### src/rtl/cdb_arbiter.sv
// cdb_arbiter: buffers functional-unit results per port and broadcasts one per cycle on the CDB.
// Latency: one cycle from FIFO head to registered Cdb_* outputs; no same-cycle bypass.
// Backpressure: fu_ready[i] drops while FIFO i holds DEPTH entries; flush discards all buffered results.

// Generic FIFO with pointer wrap modulo DEPTH and a synchronous clear.
module cdb_fifo #(
  parameter int W     = 8,
  parameter int DEPTH = 2
) (
  input  logic         clock,
  input  logic         reset,
  input  logic         clear,
  input  logic         push,
  input  logic [W-1:0] push_dat,
  input  logic         pop,
  output logic [W-1:0] head_dat,
  output logic         ready,
  output logic         not_empty
);
  localparam int PTR_W = (DEPTH > 1) ? $clog2(DEPTH) : 1;
  localparam int CNT_W = $clog2(DEPTH + 1);
  localparam logic [PTR_W-1:0] PTR_LAST = PTR_W'(DEPTH - 1);
  localparam logic [CNT_W-1:0] CNT_FULL = CNT_W'(DEPTH);

  logic [W-1:0]     mem [DEPTH];
  logic [PTR_W-1:0] wr_ptr;
  logic [PTR_W-1:0] rd_ptr;
  logic [CNT_W-1:0] count;
  logic             do_push;
  logic             do_pop;

  // ready comes from the registered count only, so a same-cycle pop never raises it
  assign ready     = (count < CNT_FULL);
  assign not_empty = (count != '0);
  assign do_push   = push && !clear && ready;
  assign do_pop    = pop && !clear && not_empty;
  assign head_dat  = mem[rd_ptr];

  // Pointer and occupancy bookkeeping; clear empties the FIFO in one edge
  always_ff @(posedge clock or negedge reset) begin
    if (!reset) begin
      wr_ptr <= '0;
      rd_ptr <= '0;
      count  <= '0;
    end else if (clear) begin
      wr_ptr <= '0;
      rd_ptr <= '0;
      count  <= '0;
    end else begin
      if (do_push) wr_ptr <= (wr_ptr == PTR_LAST) ? '0 : wr_ptr + 1'b1;
      if (do_pop)  rd_ptr <= (rd_ptr == PTR_LAST) ? '0 : rd_ptr + 1'b1;
      if (do_push && !do_pop)      count <= count + 1'b1;
      else if (!do_push && do_pop) count <= count - 1'b1;
    end
  end

  // Entry storage; contents are meaningless outside the occupied window so no reset
  always_ff @(posedge clock) begin
    if (do_push) mem[wr_ptr] <= push_dat;
  end
endmodule

module cdb_arbiter #(
  parameter int NUM_FU = 4,
  parameter int DEPTH  = 2,
  parameter int TAG_W  = 5
) (
  input  logic                clock,
  input  logic                reset,
  input  logic                flush,
  input  logic [NUM_FU-1:0]   fu_valid,
  output logic [NUM_FU-1:0]   fu_ready,
  input  logic [NUM_FU*TAG_W-1:0] fu_tag,
  input  logic [NUM_FU*32-1:0]    fu_data,
  input  logic [NUM_FU-1:0]   fu_branch,
  input  logic [NUM_FU-1:0]   fu_taken,
  output logic [TAG_W-1:0]    Cdb_rd_tag,
  output logic                Cdb_valid,
  output logic [31:0]         Cdb_data,
  output logic                Cdb_branch,
  output logic                Cdb_branch_taken
);
  localparam int IDX_W = (NUM_FU > 1) ? $clog2(NUM_FU) : 1;

  typedef struct packed {
    logic [TAG_W-1:0] tag;
    logic [31:0]      data;
    logic             branch;
    logic             taken;
  } cdb_ent_t;

  localparam int ENT_W = $bits(cdb_ent_t);

  cdb_ent_t          head [NUM_FU];
  logic [NUM_FU-1:0] push;
  logic [NUM_FU-1:0] pop;
  logic [NUM_FU-1:0] not_empty;
  logic [IDX_W-1:0]  last_grant;
  logic [IDX_W-1:0]  grant_idx;
  logic [IDX_W-1:0]  cand;
  logic              grant_vld;

  for (genvar i = 0; i < NUM_FU; i++) begin : g_port
    cdb_ent_t in_ent;
    assign in_ent = '{tag:    fu_tag[i*TAG_W +: TAG_W],
                      data:   fu_data[i*32 +: 32],
                      branch: fu_branch[i],
                      taken:  fu_taken[i]};
    assign push[i] = fu_valid[i] && fu_ready[i] && !flush;

    cdb_fifo #(.W(ENT_W), .DEPTH(DEPTH)) u_fifo (
      .clock     (clock),
      .reset     (reset),
      .clear     (flush),
      .push      (push[i]),
      .push_dat  (in_ent),
      .pop       (pop[i]),
      .head_dat  (head[i]),
      .ready     (fu_ready[i]),
      .not_empty (not_empty[i])
    );
  end

  // Round-robin pick of the first non-empty FIFO after last_grant; flush suppresses the grant
  always_comb begin
    grant_vld = 1'b0;
    grant_idx = last_grant;
    cand      = last_grant;
    pop       = '0;
    for (int k = 1; k <= NUM_FU; k++) begin
      cand = IDX_W'((int'(last_grant) + k) % NUM_FU);
      if (!grant_vld && not_empty[cand]) begin
        grant_vld = 1'b1;
        grant_idx = cand;
      end
    end
    if (flush) grant_vld = 1'b0;
    pop[grant_idx] = grant_vld;
  end

  // Priority pointer moves only when a grant is actually made
  always_ff @(posedge clock or negedge reset) begin
    if (!reset)         last_grant <= IDX_W'(NUM_FU - 1);
    else if (grant_vld) last_grant <= grant_idx;
  end

  // Broadcast register: payload holds when idle, taken is masked for non-branches
  always_ff @(posedge clock or negedge reset) begin
    if (!reset) begin
      Cdb_valid        <= 1'b0;
      Cdb_rd_tag       <= '0;
      Cdb_data         <= '0;
      Cdb_branch       <= 1'b0;
      Cdb_branch_taken <= 1'b0;
    end else if (grant_vld) begin
      Cdb_valid        <= 1'b1;
      Cdb_rd_tag       <= head[grant_idx].tag;
      Cdb_data         <= head[grant_idx].data;
      Cdb_branch       <= head[grant_idx].branch;
      Cdb_branch_taken <= head[grant_idx].taken & head[grant_idx].branch;
    end else begin
      Cdb_valid        <= 1'b0;
    end
  end
endmodule

### config.mk
export PLATFORM = asap7
export DESIGN_NAME = cdb_arbiter
export DESIGN_NICKNAME = d
export VERILOG_FILES = /design/src/rtl/cdb_arbiter.sv
export SDC_FILE = /design/constraint.sdc
export NUM_CORES = 1
export LEC_CHECK = 0
export BUFFER_PORTS_ARGS = -buffer_cell BUFx4_ASAP7_75t_R
export CORE_ASPECT_RATIO = 0.75
export CORE_MARGIN = 3
export CORE_UTILIZATION = 25
export CORNER = BC
export DETAILED_ROUTE_END_ITERATION = 6
export PLACE_DENSITY = 0.41
export SLEW_MARGIN = 10
export SYNTH_ARGS = -nofsm -noshare
export SYNTH_HDL_FRONTEND = slang
export SYNTH_HIERARCHICAL = 1
export SYNTH_MINIMUM_KEEP_SIZE = 0
export SYNTH_SLANG_ARGS = --single-unit
### constraint.sdc
# times in ps, capacitances in fF
create_clock -name clock -period 330 [get_ports clock]
set_input_delay 99 -clock clock [delete_from_list [all_inputs] [get_ports clock]]
set_output_delay 99 -clock clock [all_outputs]
set_load 1 [all_outputs]
**Word level (Yosys, flattened, before mapping)**

Memory sizes are Yosys's and may differ from the RTL's.
Index checks and enable logic that the tools add are counted.

- Register bits after elaboration: 58
- Latch bits: 0
- Bits in writable memories: 312
- Bits in read-only memories: 0
- Logic and storage cells: 187
- Memories: 4

Memories:

| memory | words | bits a word | read ports | clocked after memory_dff | wr ports | RTL line | text |
|---|---|---|---|---|---|---|---|
| g_port[0].u_fifo.mem | 2 | 39 | 1 | 0 | 1 | 25 | `logic [W-1:0] mem [DEPTH];` |
| g_port[1].u_fifo.mem | 2 | 39 | 1 | 0 | 1 | 25 |  |
| g_port[2].u_fifo.mem | 2 | 39 | 1 | 0 | 1 | 25 |  |
| g_port[3].u_fifo.mem | 2 | 39 | 1 | 0 | 1 | 25 |  |

- Add/subtract/negate cells: 20
- $mul: 0
- Divide/modulo/power cells: 0
- Order comparisons: 11
- Equal/unequal tests: 0
- Shifts and indexed selects: 0
- Multiplexer cells: 67
- Bitwise logic cells: 3
- Reduce and logical (&&, ||, !) cells: 64

Operator list:

| cell | number |
|---|---|
| $bmux 39 s2 | 1 |
| $mux 39 | 2 |
| $mux 1 | 43 |
| $logic_and 1x1->1 | 36 |
| $mux 2 | 16 |
| $reduce_bool 2->1 | 12 |
| $lt 2x3->1 const B | 5 |
| $add 2x1->2 const B | 6 |
| $logic_not 1->1 | 12 |
| $reduce_bool 3->1 | 4 |
| $add 1x1->1 const B | 8 |
| $bmux 1 s2 | 4 |
| $lt 2x2->1 const B | 4 |
| $sub 2x1->2 const B | 4 |
| $add 2x2->2 const B | 2 |
| $and 4x4->4 | 1 |
| $ge 3x3->1 const B | 1 |
| $not 2->3 | 1 |
| $demux 1 s2 | 1 |
| $ge 2x1->1 const B | 1 |
| $and 1x1->1 | 1 |

**Depth between registers and ports, before layout**

Gate-level depths: netlist of the first run.

- Word-level depth: 24
- Gate-level depth with buffers: 11
- Mapped depth without buffers: 9

**Cells and area by module**

Netlist of the first run, hierarchy kept.

By module, submodules not included:

| module | times used | cells an instance | area each (um^2) | seq. area each (um^2) |
|---|---|---|---|---|
| cdb_fifo | 4 | 460 | 56.089 | 24.261 |
| cdb_arbiter | 1 | 417 | 48.201 | 15.921 |

**Worst setup path after synthesis of the first run**

OpenSTA, ideal clock, no wires.

- Kind: register to register
- Start: register g_port[3].u_fifo.count[1]
- End: register g_port[0].u_fifo.count[0]
- Setup time: 14.7 ps
- Data arrival time: 269.2 ps
- Required time: 315.3 ps
- Setup slack: 46.1 ps
- Stages on the path, launching flop included: 11
- Buffers on the path: 2
- Clock period less this slack: 283.9 ps
- Cell sequence: DFFASRHQNx1 > NAND2x1 > NOR2x1 > AO21x1 > INVx1 > BUFx2 > AND3x1 > BUFx2 > AND2x2 > OA21x2 > OA21x2

RTL lines:

| item | RTL line | text |
|---|---|---|
| start, declared | 28 | `logic [CNT_W-1:0] count;` |
| start signal, assigned | 52 | `if (do_push && !do_pop) count <= count + 1'b1;` |
| start signal, assigned | 53 | `else if (!do_push && do_pop) count <= count - 1'b1;` |
| $reduce_bool 2->1 (*) | 34 | `assign not_empty = (count != '0);` |
| via not_empty[3] | 97 | `logic [NUM_FU-1:0] not_empty;` |
| $bmux 1 s2 | 132 | `if (!grant_vld && not_empty[cand]) begin` |
| $mux 1 (not written as such) | 132 |  |
| $mux 1 | 132 |  |
| $logic_not 1->1 | 132 |  |
| $logic_and 1x1->1 | 132 |  |
| $mux 1 | 132 |  |
| (+7 left out) | -- |  |
| via grant_vld | 101 | `logic grant_vld;` |
| $and 4x4->4 (no source line) (*) | -- |  |
| via pop[0] | 96 | `logic [NUM_FU-1:0] pop;` |
| $logic_and 1x1->1 (*) (2 in a row) | 36 | `assign do_pop = pop && !clear && not_empty;` |
| $logic_not 1->1 | 52 |  |
| $logic_and 1x1->1 | 52 |  |
| $mux 2 | 52 |  |
| $mux 2 | 45 | `end else if (clear) begin` |
| end signal, assigned | 52 |  |
| end signal, assigned | 53 |  |
| end, declared | 28 |  |

Mark *: on every way through the listed nets, which the timed path passes. The rest lies on a longest branch. The select of a mux whose other input is x is not followed.
A chain may end at the register's enable or synchronous reset.

**Final worst setup path of the first run**

- Start: register g_port[1].u_fifo.count[1]
- End: register Cdb_data[31]

- Word-level cells in the longest chain between the ends: 17

Ends and longest elaborated chain:

| item | RTL line | text |
|---|---|---|
| start, declared | 28 |  |
| start signal, assigned | 52 |  |
| start signal, assigned | 53 |  |
| $reduce_bool 2->1 (*) | 34 |  |
| via not_empty[1] | 97 |  |
| $bmux 1 s2 | 132 |  |
| $mux 1 (not written as such) | 132 |  |
| $mux 1 | 132 |  |
| $logic_not 1->1 | 132 |  |
| $logic_and 1x1->1 | 132 |  |
| $mux 1 | 132 |  |
| $logic_not 1->1 | 132 |  |
| $logic_and 1x1->1 | 132 |  |
| $mux 1 | 132 |  |
| $logic_not 1->1 | 132 |  |
| $logic_and 1x1->1 | 132 |  |
| $mux 2 | 132 |  |
| $not 2->3 (not written as such) | 158 | `Cdb_data <= head[grant_idx].data;` |
| $bmux 39 s2 | 158 |  |
| $mux 39 (2 in a row) | -- |  |
| end signal, assigned | 158 |  |
| end, declared | 79 | `output logic [31:0] Cdb_data,` |

Marked as above.

==> results.txt, run 1 <==
- The number of gates resized after CTS was 0.
- Routability-driven placement finished with a final weighted congestion of 0.5561.
* Critical Path Slowest Stage Cell: DFFASRHQNx1_ASAP7_75t_R
* Total die area: between 1500 and 2000 µm²
* Clock buffers created by TritonCTS: 22
- The layout has a little under 5000 filler cells.
* Arrival time of the worst setup path: approximately 370 ps
- Timing would allow up to 3316 MHz.
* Sum of routed wire segments on M2: 4015 µm
- Effective utilization at floorplan: 0.2525
- Entering global routing, the biggest net connects between 80 and 90 pins.
- VDD sags by at most 7.405 mV.
- TritonCTS built the clock tree.
* DIE WIDTH: around 44 µm
- Source-to-sink clock delay at the later pin of the worst-skew pair: between 70 and 80 ps
* Share of the clock period used by the worst path: 0.9139
* Switching power: roughly 2200 µW
- Cts hold-fix bufs: 0
- Final setup fails: 0
- Power comes to 7187 µW.
- HPWL reported at the end of detailed placement: approximately 6400 µm
- For this design, the sink count on the clock tree is between 300 and 400.
- Count of inserted antenna diode cells: 0
* Worst hold path class: input port to async pin
- The critical path goes through NAND2x1, AOI221x1, OA21x2, BUFx6f, AND2x2, OR3x1, OA211x2.
- Total detailed-routing wirelength: just over 9000 µm
* Relative area change from synthesis to final layout: 11.12%
* Fin nets: 2565
- In this run the standard cell core region covers between 1000 and 1500 µm².
- Placement Rows: ~110
- In the final layout, the share of cells above drive strength 1 is 0.3695.
- Dividing the detail-routed wire length by the instance count gives roughly 3.4 µm.
- Setup repair after global routing missed its margin: false
* Sequential cell fraction of total power: 0.417
- STA classifies the critical path endpoint as a register.
- Setup_tns: 0 ps
- After synthesis the cells add up to around 270 µm².
- Internal power comes to a little under 5000 µW.
- Number of global-route vias before repair: about 18000
* Highest-count cells in the layout ignoring fill and taps: INVx1_ASAP7_75t_R, OA21x2_ASAP7_75t_R, DFFHQNx1_ASAP7_75t_R, BUFx4_ASAP7_75t_R, AND2x2_ASAP7_75t_R
- Time the worst path needs with I/O delays and setup: between 300 and 400 ps
- Multi-input combinational cell area: roughly 130 µm²
- Power per cell area: ~24000 nW/µm²
* Run status: finished clean
* Worst slew pin tran: about 230 ps
* Total setup buffers inserted after CTS: 0
- For the worst setup path, the data required time is approximately 390 ps.
- In this run the static leakage power is about 0.18 µW.
* R2r worst-path depth: 7
- Of the synthesized area, sequential elements account for 0.4145.
- R2R setup slack: roughly 28 ps
- A synthesized cell averages 0.1208 µm².
* Worst clock skew on the final layout: between 8 and 9 ps
* Root Buffer Master: BUFx8_ASAP7_75t_R
- The largest single stage delay on the critical path is between 60 and 70 ps.
- In this run the tightest slew margin relative to its limit is 0.2719.
* Most frequent standard cell in the layout excluding fill and tap cells: INVx1_ASAP7_75t_R
- Buffer levels on the longest clock path: 3
- Antenna-violating nets left: 0
- Detailed routing placed a total of roughly 650 µm of wire on M4.
- Final setup slack of the worst path: approximately 28 ps
- The tool flagged a number of max-cap violations equal to 0.
* Fraction of power spent switching nets: 0.3080
- In the routed design, unresolved DRC markers number 0.
- Combinational power share: 0.390
- The count of final hold-check violations was 0.
- Input and output buffers added on the ports amount to 206.
- Final Slew Violations: 0
- Before CTS, the worst setup slack after placement is between 8 and 9 ps.
- Fraction of power consumed by the clock network: 0.194
* Global-route wire length before repair: roughly 13000 µm
- In this run, synthesis produced a sequential element count of 370.
- The setup path with the least slack is of type register to register.
- Clock-pin slew was measured on the worst setup and hold paths at ~14 ps.
- Number of iterations in the first detailed-routing pass: 5
- # IOs: just over 200
- Die Y-Extent: between 30 and 40 µm
* H-Tree Level Count: 1
- The Yosys step of the flow raised 36 warnings.
* Reg area: 113.0 µm²
- Counting every instance in the synthesized netlist gives 2257.
- STA classifies the critical path startpoint as a register.
- Synthesis instantiated 28 different standard cells from the library.
* M3 WL post-DR: around 3900 µm
- Largest fanout on the critical path: 39
* Global-route usage over all layers: 0.06794
- After the first detailed-routing iteration, the DRC count stood at between 300 and 400.
* Congestion Overflow GR: 0
- Count of vias placed by the detailed router: slightly above 20000
- Via count normalized by instance count: about 7.6
[through the flow]
step / hold WS (ps) / utilization / area (µm²) / instances
finish: 40.96 / 0.2806 / 302.9 / 2680
global route: 39.33 / 0.2806 / 302.9 / 2680
CTS: 37.92 / 0.2806 / 302.9 / 2680
detailed placement: 45.67 / 0.2722 / 293.8 / 2641
global placement: 45.69 / 0.2722 / 293.8 / 2641
floorplan: 44.97 / - / 274.9 / 2310
[power groups by stage]
stage / Sequential (µW) / Combinational [µW] / Clock, µW
after floorplan: 3030 / 2240 / 0
after global placement: 3050 / 2800 / 0
after detailed placement: 3050 / 2810 / 0
after CTS: 3000 / 2830 / 1410
after global routing: 3020 / 2950 / 1460
final: 3000 / 2800 / 1390
[cell usage after synthesis (all sizes together)]
cell / instances / area (µm²)
INV: 371 / 16.23
OA21: 327 / 33.37
DFFHQN: 312 / 90.98
BUF: 201 / 16.48
AND2: 168 / 14.70
NAND2: 167 / 14.67
AO21: 165 / 15.02
AND4: 157 / 16.02
OR4: 156 / 15.92
OR3: 85 / 7.436
DFFASRHQN: 58 / 21.99
OA211: 40 / 4.666
AND3: 15 / 1.371
NOR2: 9 / 0.7873
AOI21: 8 / 0.9331
OAI21: 5 / 0.5832
TIEHI: 5 / 0.2187
XNOR2: 4 / 0.6415
AO221: 1 / 0.1458
AO32: 1 / 0.1166
AOI221: 1 / 0.2041
OR2: 1 / 0.08748
[worst paths after layout]
kind	to	start
max	Cdb_data[31]$_DFFE_PN0P_	g_port[1].u_fifo/count[1]$_DFFE_PN0P_
min	Cdb_data[3]$_DFFE_PN0P_	reset
max reg2reg	Cdb_data[31]$_DFFE_PN0P_	g_port[1].u_fifo/count[1]$_DFFE_PN0P_
min reg2reg	g_port[1].u_fifo/mem[1][15]$_DFFE_PP_	g_port[1].u_fifo/mem[1][15]$_DFFE_PP_
max in group asynchronous	last_grant[0]$_DFFE_PN1P_	reset
min in group clock	g_port[1].u_fifo/mem[1][15]$_DFFE_PP_	g_port[1].u_fifo/mem[1][15]$_DFFE_PP_
[layout make-up]
cell class | count | share of cell area
Tie cell | 58 | 0.008376
Tap cell | 263 | 0.02532
Sequential cell | 370 | 0.3730
Inverter | 371 | 0.05358
Clock inverter | 4 | 0.001011
Multi-Input combinational cell | 1310 | 0.4182
Timing Repair Buffer | 269 | 0.09146
Clock buffer | 35 | 0.02903
[routing by layer]
metal	GRT usage	share of wire	vias to the layer above
M3	0.1236	0.43	893
M7	0	0	-
M5	0.02266	0.057	0
M1	-	-	7759
M6	0	0	0
M4	0.02131	0.072	207
M2	0.1646	0.44	11495
[sequential cells by signal, summed over array words and instances (netlist names)]
register              cells
Cdb_branch                1
Cdb_branch_taken          1
Cdb_data                 32
Cdb_rd_tag                5
Cdb_valid                 1
g_port.u_fifo/count       8
g_port.u_fifo/mem       312
g_port.u_fifo/rd_ptr      4
g_port.u_fifo/wr_ptr      4
last_grant                2
[critical path, delay by kind of cell (launching register included)]
kind / cells / cell delay (ps)
AND/OR/NAND/NOR: 3 / 97
buffers and inverters: 1 / 18
AO/OA/AOI/OAI: 3 / 93
flip-flops: 1 / 63
[kinds of logic (layout without fill, tap and decap cells)]
| family | count (synthesis) | count (layout) | share of synthesized area |
|---|---|---|---|
| AOI/OAI and AO/OA | 548 | 548 | 0.2019 |
| xor gates and xnor gates | 4 | 4 | 0.002354 |
| buffers and inverters | 572 | 679 | 0.1200 |
| DFF | 370 | 370 | 0.4145 |
| other | 5 | 58 | 0.0008024 |
| and+or+nand+nor | 758 | 758 | 0.2605 |
(Power assumes the default switching activity.)
==> run 2, diff against run 1 <==
--- a/config.mk
+++ b/config.mk
@@ -8,13 +8,14 @@
 export BUFFER_PORTS_ARGS = -buffer_cell BUFx4_ASAP7_75t_R
 export CORE_ASPECT_RATIO = 0.75
 export CORE_MARGIN = 3
-export CORE_UTILIZATION = 25
+export CORE_UTILIZATION = 50
 export CORNER = BC
 export DETAILED_ROUTE_END_ITERATION = 6
-export PLACE_DENSITY = 0.41
+export PLACE_DENSITY = 0.7
 export SLEW_MARGIN = 10
 export SYNTH_ARGS = -nofsm -noshare
 export SYNTH_HDL_FRONTEND = slang
 export SYNTH_HIERARCHICAL = 1
 export SYNTH_MINIMUM_KEEP_SIZE = 0
 export SYNTH_SLANG_ARGS = --single-unit
+export TNS_END_PERCENT = 50
==> run 2 against run 1 <==
Critical path depth up 1. Non-clock buffer count unchanged. Sequential share of layout area increased by 0.59 points. First-iteration DRC count grew 31%. Via count grew 1.5%. Clock skew decreased by 1.4 ps. Worst hold slack got worse by 5.6 ps. Power down 3.4%. Largest power group unchanged. Utilization up 28 points. Setup slack got worse by 5.2 ps. Global-route usage increased by 3.1 points. Highest routed layer is now M6. Largest cell class unchanged. Clock power decreased by 16%. Critical endpoint is now Cdb_data[23]$_DFFE_PN0P_.
==> results.txt, run 2 (same netlist as run 1, synthesis figures left out) <==
- Fraction of power spent switching nets: 0.3078 (about the same)
- Congestion Overflow GR: 0 (unchanged)
- M4 capacity usage during global routing: 0.04403 (+0.02272)
- Clock tree from TritonCTS: built
* Max VDD drop: 7.507 mV (+1.4%)
- The maximum fanout along the worst path was 36 (-7.7%).
* Crit path top cell by count: OA211x2_ASAP7_75t_R
- The total wire length was 7503 µm (-17%).
- The number of port buffers came to 206 (unchanged).
- The core area was 530.0 µm² (-51%).
- Hold Violations, Final: 0 (unchanged)
- The number of CTS-inserted buffers was 19 (-14%).
- The effective utilization at floorplan came to 0.5142 (+0.2617).
- The worst setup path is launched from a register.
* Leakage: 0.1771 µW (-1.6%)
- Placement Rows: 73 (-30%)
- Time the worst path needs with I/O delays and setup: 306.8 ps (+5.192 ps)
- Per-cell routed wire length: 2.892 µm (-14%)
- The insertion delay of the later-clocked pin in the worst-skew pair is 71 ps (-3 ps).
* DIE WIDTH: 32.96 µm (-25%)
- The critical path is of the register to register type.
- Root Buffer Master: BUFx8_ASAP7_75t_R
- The final sum of negative setup slack is 0 ps (unchanged).
- CTS sink cnt: 370 (unchanged)
- The number of H-tree branching levels is 1 (unchanged).
* Layer with the highest usage after global routing: M2
* Final Slew Violations: 0 (unchanged)
- The number of routed nets with antenna violations came to 0 (unchanged).
- The tightest min-delay check is of the input port to async pin type.
- The total of cells resized after clock tree synthesis was 0 (unchanged).
* Data required time of the critical path: 391 ps (-4 ps)
- The number of violations reported at the end of detailed-routing iteration 0 came to 461 (+31%).
- Power per cell area: 23290 nW/µm² (-1.9%)
* Worst slack at placement: 33.26 ps (+24.41 ps)
- In the layout the commonest cells are INVx1_ASAP7_75t_R, OA21x2_ASAP7_75t_R, DFFHQNx1_ASAP7_75t_R, BUFx4_ASAP7_75t_R, AND2x2_ASAP7_75t_R.
- The data arrival time of the worst path is 368 ps (+2 ps).
* Largest registers: g_port.u_fifo/mem: 312 flops, Cdb_data: 32 flops, g_port.u_fifo/count: 8 flops
- Proportion of layout cells with a drive suffix above 1: 0.3679 (-0.001569)
* Cts hold-fix bufs: 0 (unchanged)
- Max capacitance violation total: 0 (unchanged)
- The combinational cell fraction of total power came to 0.399 (+0.009).
- The register with the most flip-flops in the final layout is g_port.u_fifo/mem.
- The placer congestion estimate came to 0.5998 (+7.9%).
- Worst slew pin tran: 193.2 ps (-39.75 ps)
* Tightest slew margin relative to the limit: 0.3962 (+0.1242)
- Compared with the post-synthesis result, the final layout area differs by 9.404%.
- # DRC: 0 (unchanged)
- The post-CTS repair timing setup buffer count is 0 (unchanged).
- The global-route usage over all layers was 0.09884 (+0.03090).
- The overall via count from detail_route is 20663 (+1.5%).
- The maximum cell stage delay along the critical path came to 62 ps (about the same).
- The largest net degree at the start of global routing came to 81 (unchanged).
- The critical path goes through NAND2x1, INVx1, OA211x2, OA21x2, BUFx6f, AND2x2, OR3x1, OA211x2.
* HPWL reported at the end of detailed placement: 5362 µm (-16%)
- The smallest setup slack after layout came to 23.21 ps (-5.192 ps).
- The clock slew at the register clock pins of the worst setup and hold paths came to 16 ps (+3 ps).
- The part of the cycle the worst path needs came to 0.9297 (+0.01573).
- Fraction of power consumed by the clock network: 0.169 (-0.025)
- The antenna diode instance count is 0 (unchanged).
- Grt M2 use: 0.2425 (+0.07789)
- Final Cell Area: 298.2 µm² (-1.5%)
* Setup repair after global routing missed its margin: false
- Number of iterations in the first detailed-routing pass: 4 (-1)
- The flip-flop count of the largest register, all copies and words added was 312 (unchanged).
* Worst clock skew on the final layout: 7.257 ps (-1.393 ps)
- The tightest hold margin is 35.37 ps (-5.585 ps).
- Run status: finished clean
- The cell area reported after detailed placement came to 291.0 µm² (-0.95%).
- Via count normalized by instance count: 7.966 (+4.9%)
* Die Y-Extent: 26.22 µm (-24%)
- Total chip power: 6944 µW (-3.4%)
- Global routing usage on M3: 0.1677 (+0.04406)
* Total die area: 864.2 µm² (-43%)
- The design internal power is 4806 µW (-3.4%).
- The switching power was 2137 µW (-3.4%).
* Fin nets: 2562 (-0.12%)
- Leaving out fill and tap cells, the most frequent cell in the layout is INVx1_ASAP7_75t_R.
- Top achievable clock speed: 3260 MHz (-1.7%)
- The worst setup path is captured at a register.
- Buffer levels on the longest clock path: 3 (unchanged)
* Global-route wire length before repair: 10750 µm (-14%)
- Critical Path Slowest Stage Cell: DFFASRHQNx1_ASAP7_75t_R
- The total I/O pin count was 207 (unchanged).
- Sequential cell fraction of total power: 0.432 (+0.015)
- Final setup fails: 0 (unchanged)
* Number of global-route vias before repair: 17801 (-1.1%)
run 2: cell type report:
cell class	count	area (µm²)
multi-input cells	1310	126.7
flip-flops and latches	370	113.0
inverters	371	16.23
well taps	183	5.336
tie cells	58	2.537
fillers	2814	231.9
repair buffers	269	27.24
clock buffers	32	7.144
clock inverters	1	0.07290
run 2: path summary, 6_finish.rpt:
path | startpoint | slack (ps) | cells past startpoint | end
max | g_port[1].u_fifo/count[1]$_DFFE_PN0P_ | 23 | 8 | Cdb_data[23]$_DFFE_PN0P_
min | reset | 35 | 1 | Cdb_data[1]$_DFFE_PN0P_
max reg2reg | g_port[1].u_fifo/count[1]$_DFFE_PN0P_ | 23 | 8 | Cdb_data[23]$_DFFE_PN0P_
min reg2reg | g_port[0].u_fifo/mem[1][19]$_DFFE_PP_ | 46 | 2 | g_port[0].u_fifo/mem[1][19]$_DFFE_PP_
max in group asynchronous | reset | 202 | 2 | Cdb_data[29]$_DFFE_PN0P_
min in group clock | g_port[0].u_fifo/mem[1][19]$_DFFE_PP_ | 46 | 2 | g_port[0].u_fifo/mem[1][19]$_DFFE_PP_
run 2: per-layer routing:
metal	share of wire	wire, µm
M2	0.38	2856
M3	0.41	3090
M4	0.15	1124
M5	0.057	429
M6	0.00027	2
M7	0	0
run 2: through the flow:
| stage | util | instances |
|---|---|---|
| floorplan | - | 2310 |
| global placement | 0.5490 | 2561 |
| detailed placement | 0.5490 | 2561 |
| CTS | 0.5626 | 2594 |
| global route | 0.5626 | 2594 |
| finish | 0.5626 | 2594 |
run 2: worst max-delay path, delay by kind of cell (launching register included):
family | cells | cell delay [ps]
compound gates | 3 | 96
flops | 1 | 62
buf+inv | 2 | 42
simple gates | 3 | 81
run 2: power groups by stage:
stage / clock network, µW / registers [µW] / logic (µW)
2_1_floorplan: 0 / 3030 / 2240
3_3_place_gp: 0 / 3050 / 2730
3_5_place_dp: 0 / 3050 / 2750
4_1_cts: 1170 / 3000 / 2760
5_1_grt: 1220 / 3020 / 2890
6_report: 1170 / 3000 / 2770
==> run 3, diff against run 2 <==
--- a/config.mk
+++ b/config.mk
@@ -5,13 +5,14 @@
 export SDC_FILE = /design/constraint.sdc
 export NUM_CORES = 1
 export LEC_CHECK = 0
-export BUFFER_PORTS_ARGS = -buffer_cell BUFx4_ASAP7_75t_R
 export CORE_ASPECT_RATIO = 0.75
 export CORE_MARGIN = 3
 export CORE_UTILIZATION = 50
 export CORNER = BC
 export DETAILED_ROUTE_END_ITERATION = 6
-export PLACE_DENSITY = 0.7
+export DONT_BUFFER_PORTS = 1
+export MAX_ROUTING_LAYER = M5
+export PLACE_DENSITY = 0.67
 export SLEW_MARGIN = 10
 export SYNTH_ARGS = -nofsm -noshare
 export SYNTH_HDL_FRONTEND = slang
==> constraint.sdc (replaced) <==
# times in ps, capacitances in fF
create_clock -name clock -period 330 [get_ports clock]
set_input_delay 66 -clock clock [delete_from_list [all_inputs] [get_ports clock]]
set_output_delay 66 -clock clock [all_outputs]
set_load 1 [all_outputs]
==> run 3 against run 2 <==
Global-route usage is 2.6 points higher. Critical endpoint unchanged. Die area unchanged. Clock-buffer cell count is 3 lower. Highest routed layer is now M5. Utilization is 4.0 points lower.
==> results.txt, run 3 (same netlist as run 1, synthesis figures left out) <==
- Final core occ: 0.5226 (-0.03997)
- The die height is 26.22 µm (unchanged).
* Run status: finished clean
- R2r worst-path depth: 8 (unchanged)
- Number of iterations in the first detailed-routing pass: 4 (unchanged)
- The overflow left after global routing came to 0 (unchanged).
- Setup_tns: 0 ps (unchanged)
- The tightest hold margin is 4.949 ps (-30.42 ps).
- The number of buffers inserted by hold repair at cts was 1 (+1).
- Worst clock skew on the final layout: 6.352 ps (-0.9055 ps)
* Effective utilization at floorplan: 0.5142 (unchanged)
* Largest fanout on the critical path: 26 (-28%)
* # DRC: 0 (unchanged)
- The most critical setup path has its endpoint at Cdb_data[23]$_DFFE_PN0P_.
* Highest-count cells in the layout ignoring fill and taps: INVx1_ASAP7_75t_R, OA21x2_ASAP7_75t_R, DFFHQNx1_ASAP7_75t_R, AND2x2_ASAP7_75t_R, NAND2x1_ASAP7_75t_R
* CTS sink cnt: 370 (unchanged)
- Final Slew Violations: 0 (unchanged)
- The number of H-tree branching levels was 1 (unchanged).
- Number of global-route vias before repair: 16404 (-7.8%)
- # IOs: 207 (unchanged)
- The detail-routed net length per standard cell is 3.048 µm (+5.4%).
- The core area was 530.0 µm² (unchanged).
- CP endpoint kind: register
- The total of cells resized after clock tree synthesis is 0 (unchanged).
- The worst hold path passes through 2 cells.
- Share of the clock period used by the worst path: 0.8767 (-0.05294)
- The insertion delay of the later-clocked pin in the worst-skew pair came to 69 ps (-2 ps).
- By startpoint and endpoint, the worst setup path is classified as register to register.
* Worst hold path class: input port to register
- Arrival time of the worst setup path: 350 ps (-18 ps)
* Count of vias placed by the detailed router: 19200 (-7.1%)
* Clock buffers created by TritonCTS: 19 (unchanged)
* Power per cell area: 23910 nW/µm² (+2.7%)
- Global-route wire length before repair: 10260 µm (-4.5%)
- Routed wl M4: 1152 µm (+2.5%)
- Clock-pin slew of the registers on the worst-case setup and hold paths: 21 ps (+4 ps)
* Fin nets: 2356 (-8.0%)
* Time the worst path needs with I/O delays and setup: 289.3 ps (-17.47 ps)
* Final setup slack of the worst path: 40.68 ps (+17.47 ps)
* Tightest slew margin relative to the limit: 0.2511 (-0.1451)
- Total chip power: 6624 µW (-4.6%)
- The amount of wire on M3 after detailed routing came to 2932 µm (-5.1%).
- The number of routed nets with antenna violations came to 0 (unchanged).
* Relative area change from synthesis to final layout: 1.631%
- Most frequent standard cell in the layout excluding fill and tap cells: INVx1_ASAP7_75t_R
- The largest net degree at the start of global routing was 167 (+110%).
- Global-route usage over all layers: 0.1243 (+0.02550)
* Largest register by flop count: g_port.u_fifo/mem
- The highest clock rate came to 3456 MHz (+6.0%).
- In this run the critical register-to-register path is launched from g_port[3].u_fifo/count[0]$_DFFE_PN0P_.
* Count of inserted antenna diode cells: 0 (unchanged)
* Total setup buffers inserted after CTS: 0 (unchanged)
- Hold Violations, Final: 0 (unchanged)
* Total detailed-routing wirelength: 7275 µm (-3.0%)
* Sum of routed wire segments on M2: 2759 µm (-3.4%)
* Proportion of layout cells with a drive suffix above 1: 0.3081 (-0.05982)
* Setup repair after global routing missed its margin: false
- The post-place setup slack came to 18.53 ps (-14.73 ps).
* Max reg flops: 312 (unchanged)
- TritonCTS built the clock tree.
- The critical path required time is 391 ps (about the same).
- The static leakage came to 0.1613 µW (-8.9%).
- The x dimension of the die is 32.96 µm (unchanged).
- The tree is rooted in a BUFx8_ASAP7_75t_R.
- Critical path startpoint: g_port[3].u_fifo/count[0]$_DFFE_PN0P_
* Largest registers: g_port.u_fifo/mem: 312 flops, Cdb_data: 32 flops, g_port.u_fifo/count: 8 flops
- Via count normalized by instance count: 8.044 (+0.98%)
- The highest ir drop seen on vdd is 6.970 mV (-7.2%).
- Number of DRC markers in iteration 0: 450 (-2.4%)
* Final setup fails: 0 (unchanged)
- The area of the die was 864.2 µm² (unchanged).
- IO buf count: 0 (-100%)
* Buffer levels on the longest clock path: 3 (unchanged)
- Worst slew pin tran: 239.7 ps (+46.42 ps)
- Final weighted congestion of routability-driven global placement: 0.6532 (+8.9%)
- The setup slack of the worst register-to-register path was 41 ps (+17 ps).
- Max capacitance violation total: 0 (unchanged)
* Type of origin of the critical path: register
* HPWL reported at the end of detailed placement: 5149 µm (-4.0%)
- The worst register-to-register path ends at Cdb_data[23]$_DFFE_PN0P_.
* Placement Rows: 73 (unchanged)
-- run 3: cell count changes in the layout (fill, tap and decap cells not counted), sizes merged --
cell	change
INV	+2
BUF	-209
-- run 3: critical path, cell delays in order, from the launching register on --
cell and delay, ps:
DFFASRHQNx1_ASAP7_75t_R 58, NAND2x1_ASAP7_75t_R 31, NAND2x1_ASAP7_75t_R 11, OA211x2_ASAP7_75t_R 31
OA21x2_ASAP7_75t_R 38, BUFx6f_ASAP7_75t_R 27, AND2x2_ASAP7_75t_R 19, OR3x1_ASAP7_75t_R 27
OA211x2_ASAP7_75t_R 30
-- run 3: report_power, final --
group	total (µW)	leakage [µW]	internal [µW]	switching, µW
clock network	1130	0.00643	542	587
registers	3000	0.0547	2730	274
logic	2490	0.100	1300	1200
-- run 3: cell type report --
type	count	area, µm²
fill	2709	253.0
tie	58	2.537
inverter	371	16.23
clock inverter	3	0.2187
sequential	370	113.0
clock buffer	29	6.561
tap	183	5.336
timing repair buffer	63	6.488
multi-input combinational	1310	126.7
-- run 3: worst min-delay path by stage --
stage	startpoint	to	slack (ps)
5_1_grt	fu_data[125]	g_port[3].u_fifo/mem[0][31]$_DFFE_PP_	2
3_3_place_gp	g_port[1].u_fifo/mem[1][21]$_DFFE_PP_	g_port[1].u_fifo/mem[1][21]$_DFFE_PP_	46
2_1_floorplan	reset	last_grant[0]$_DFFE_PN1P_	40
4_1_cts	fu_data[19]	g_port[0].u_fifo/mem[0][21]$_DFFE_PP_	3
3_5_place_dp	g_port[0].u_fifo/mem[1][13]$_DFFE_PP_	g_port[0].u_fifo/mem[1][13]$_DFFE_PP_	46
6_report	fu_data[105]	g_port[3].u_fifo/mem[0][11]$_DFFE_PP_	5
-- run 3: metal layers --
| metal | part of all wire | global-route usage |
|---|---|---|
| M3 | 0.40 | 0.1599 |
| M6 | 0 | - |
| M5 | 0.059 | 0.03130 |
| M4 | 0.16 | 0.05382 |
| M7 | 0 | - |
| M2 | 0.38 | 0.2279 |
-- run 3: through the flow --
step	cells	instance area, µm²
2_1_floorplan	2310	274.9
3_3_place_gp	2354	270.2
3_5_place_dp	2354	270.2
4_1_cts	2387	277.0
5_1_grt	2387	277.0
6_report	2387	277.0
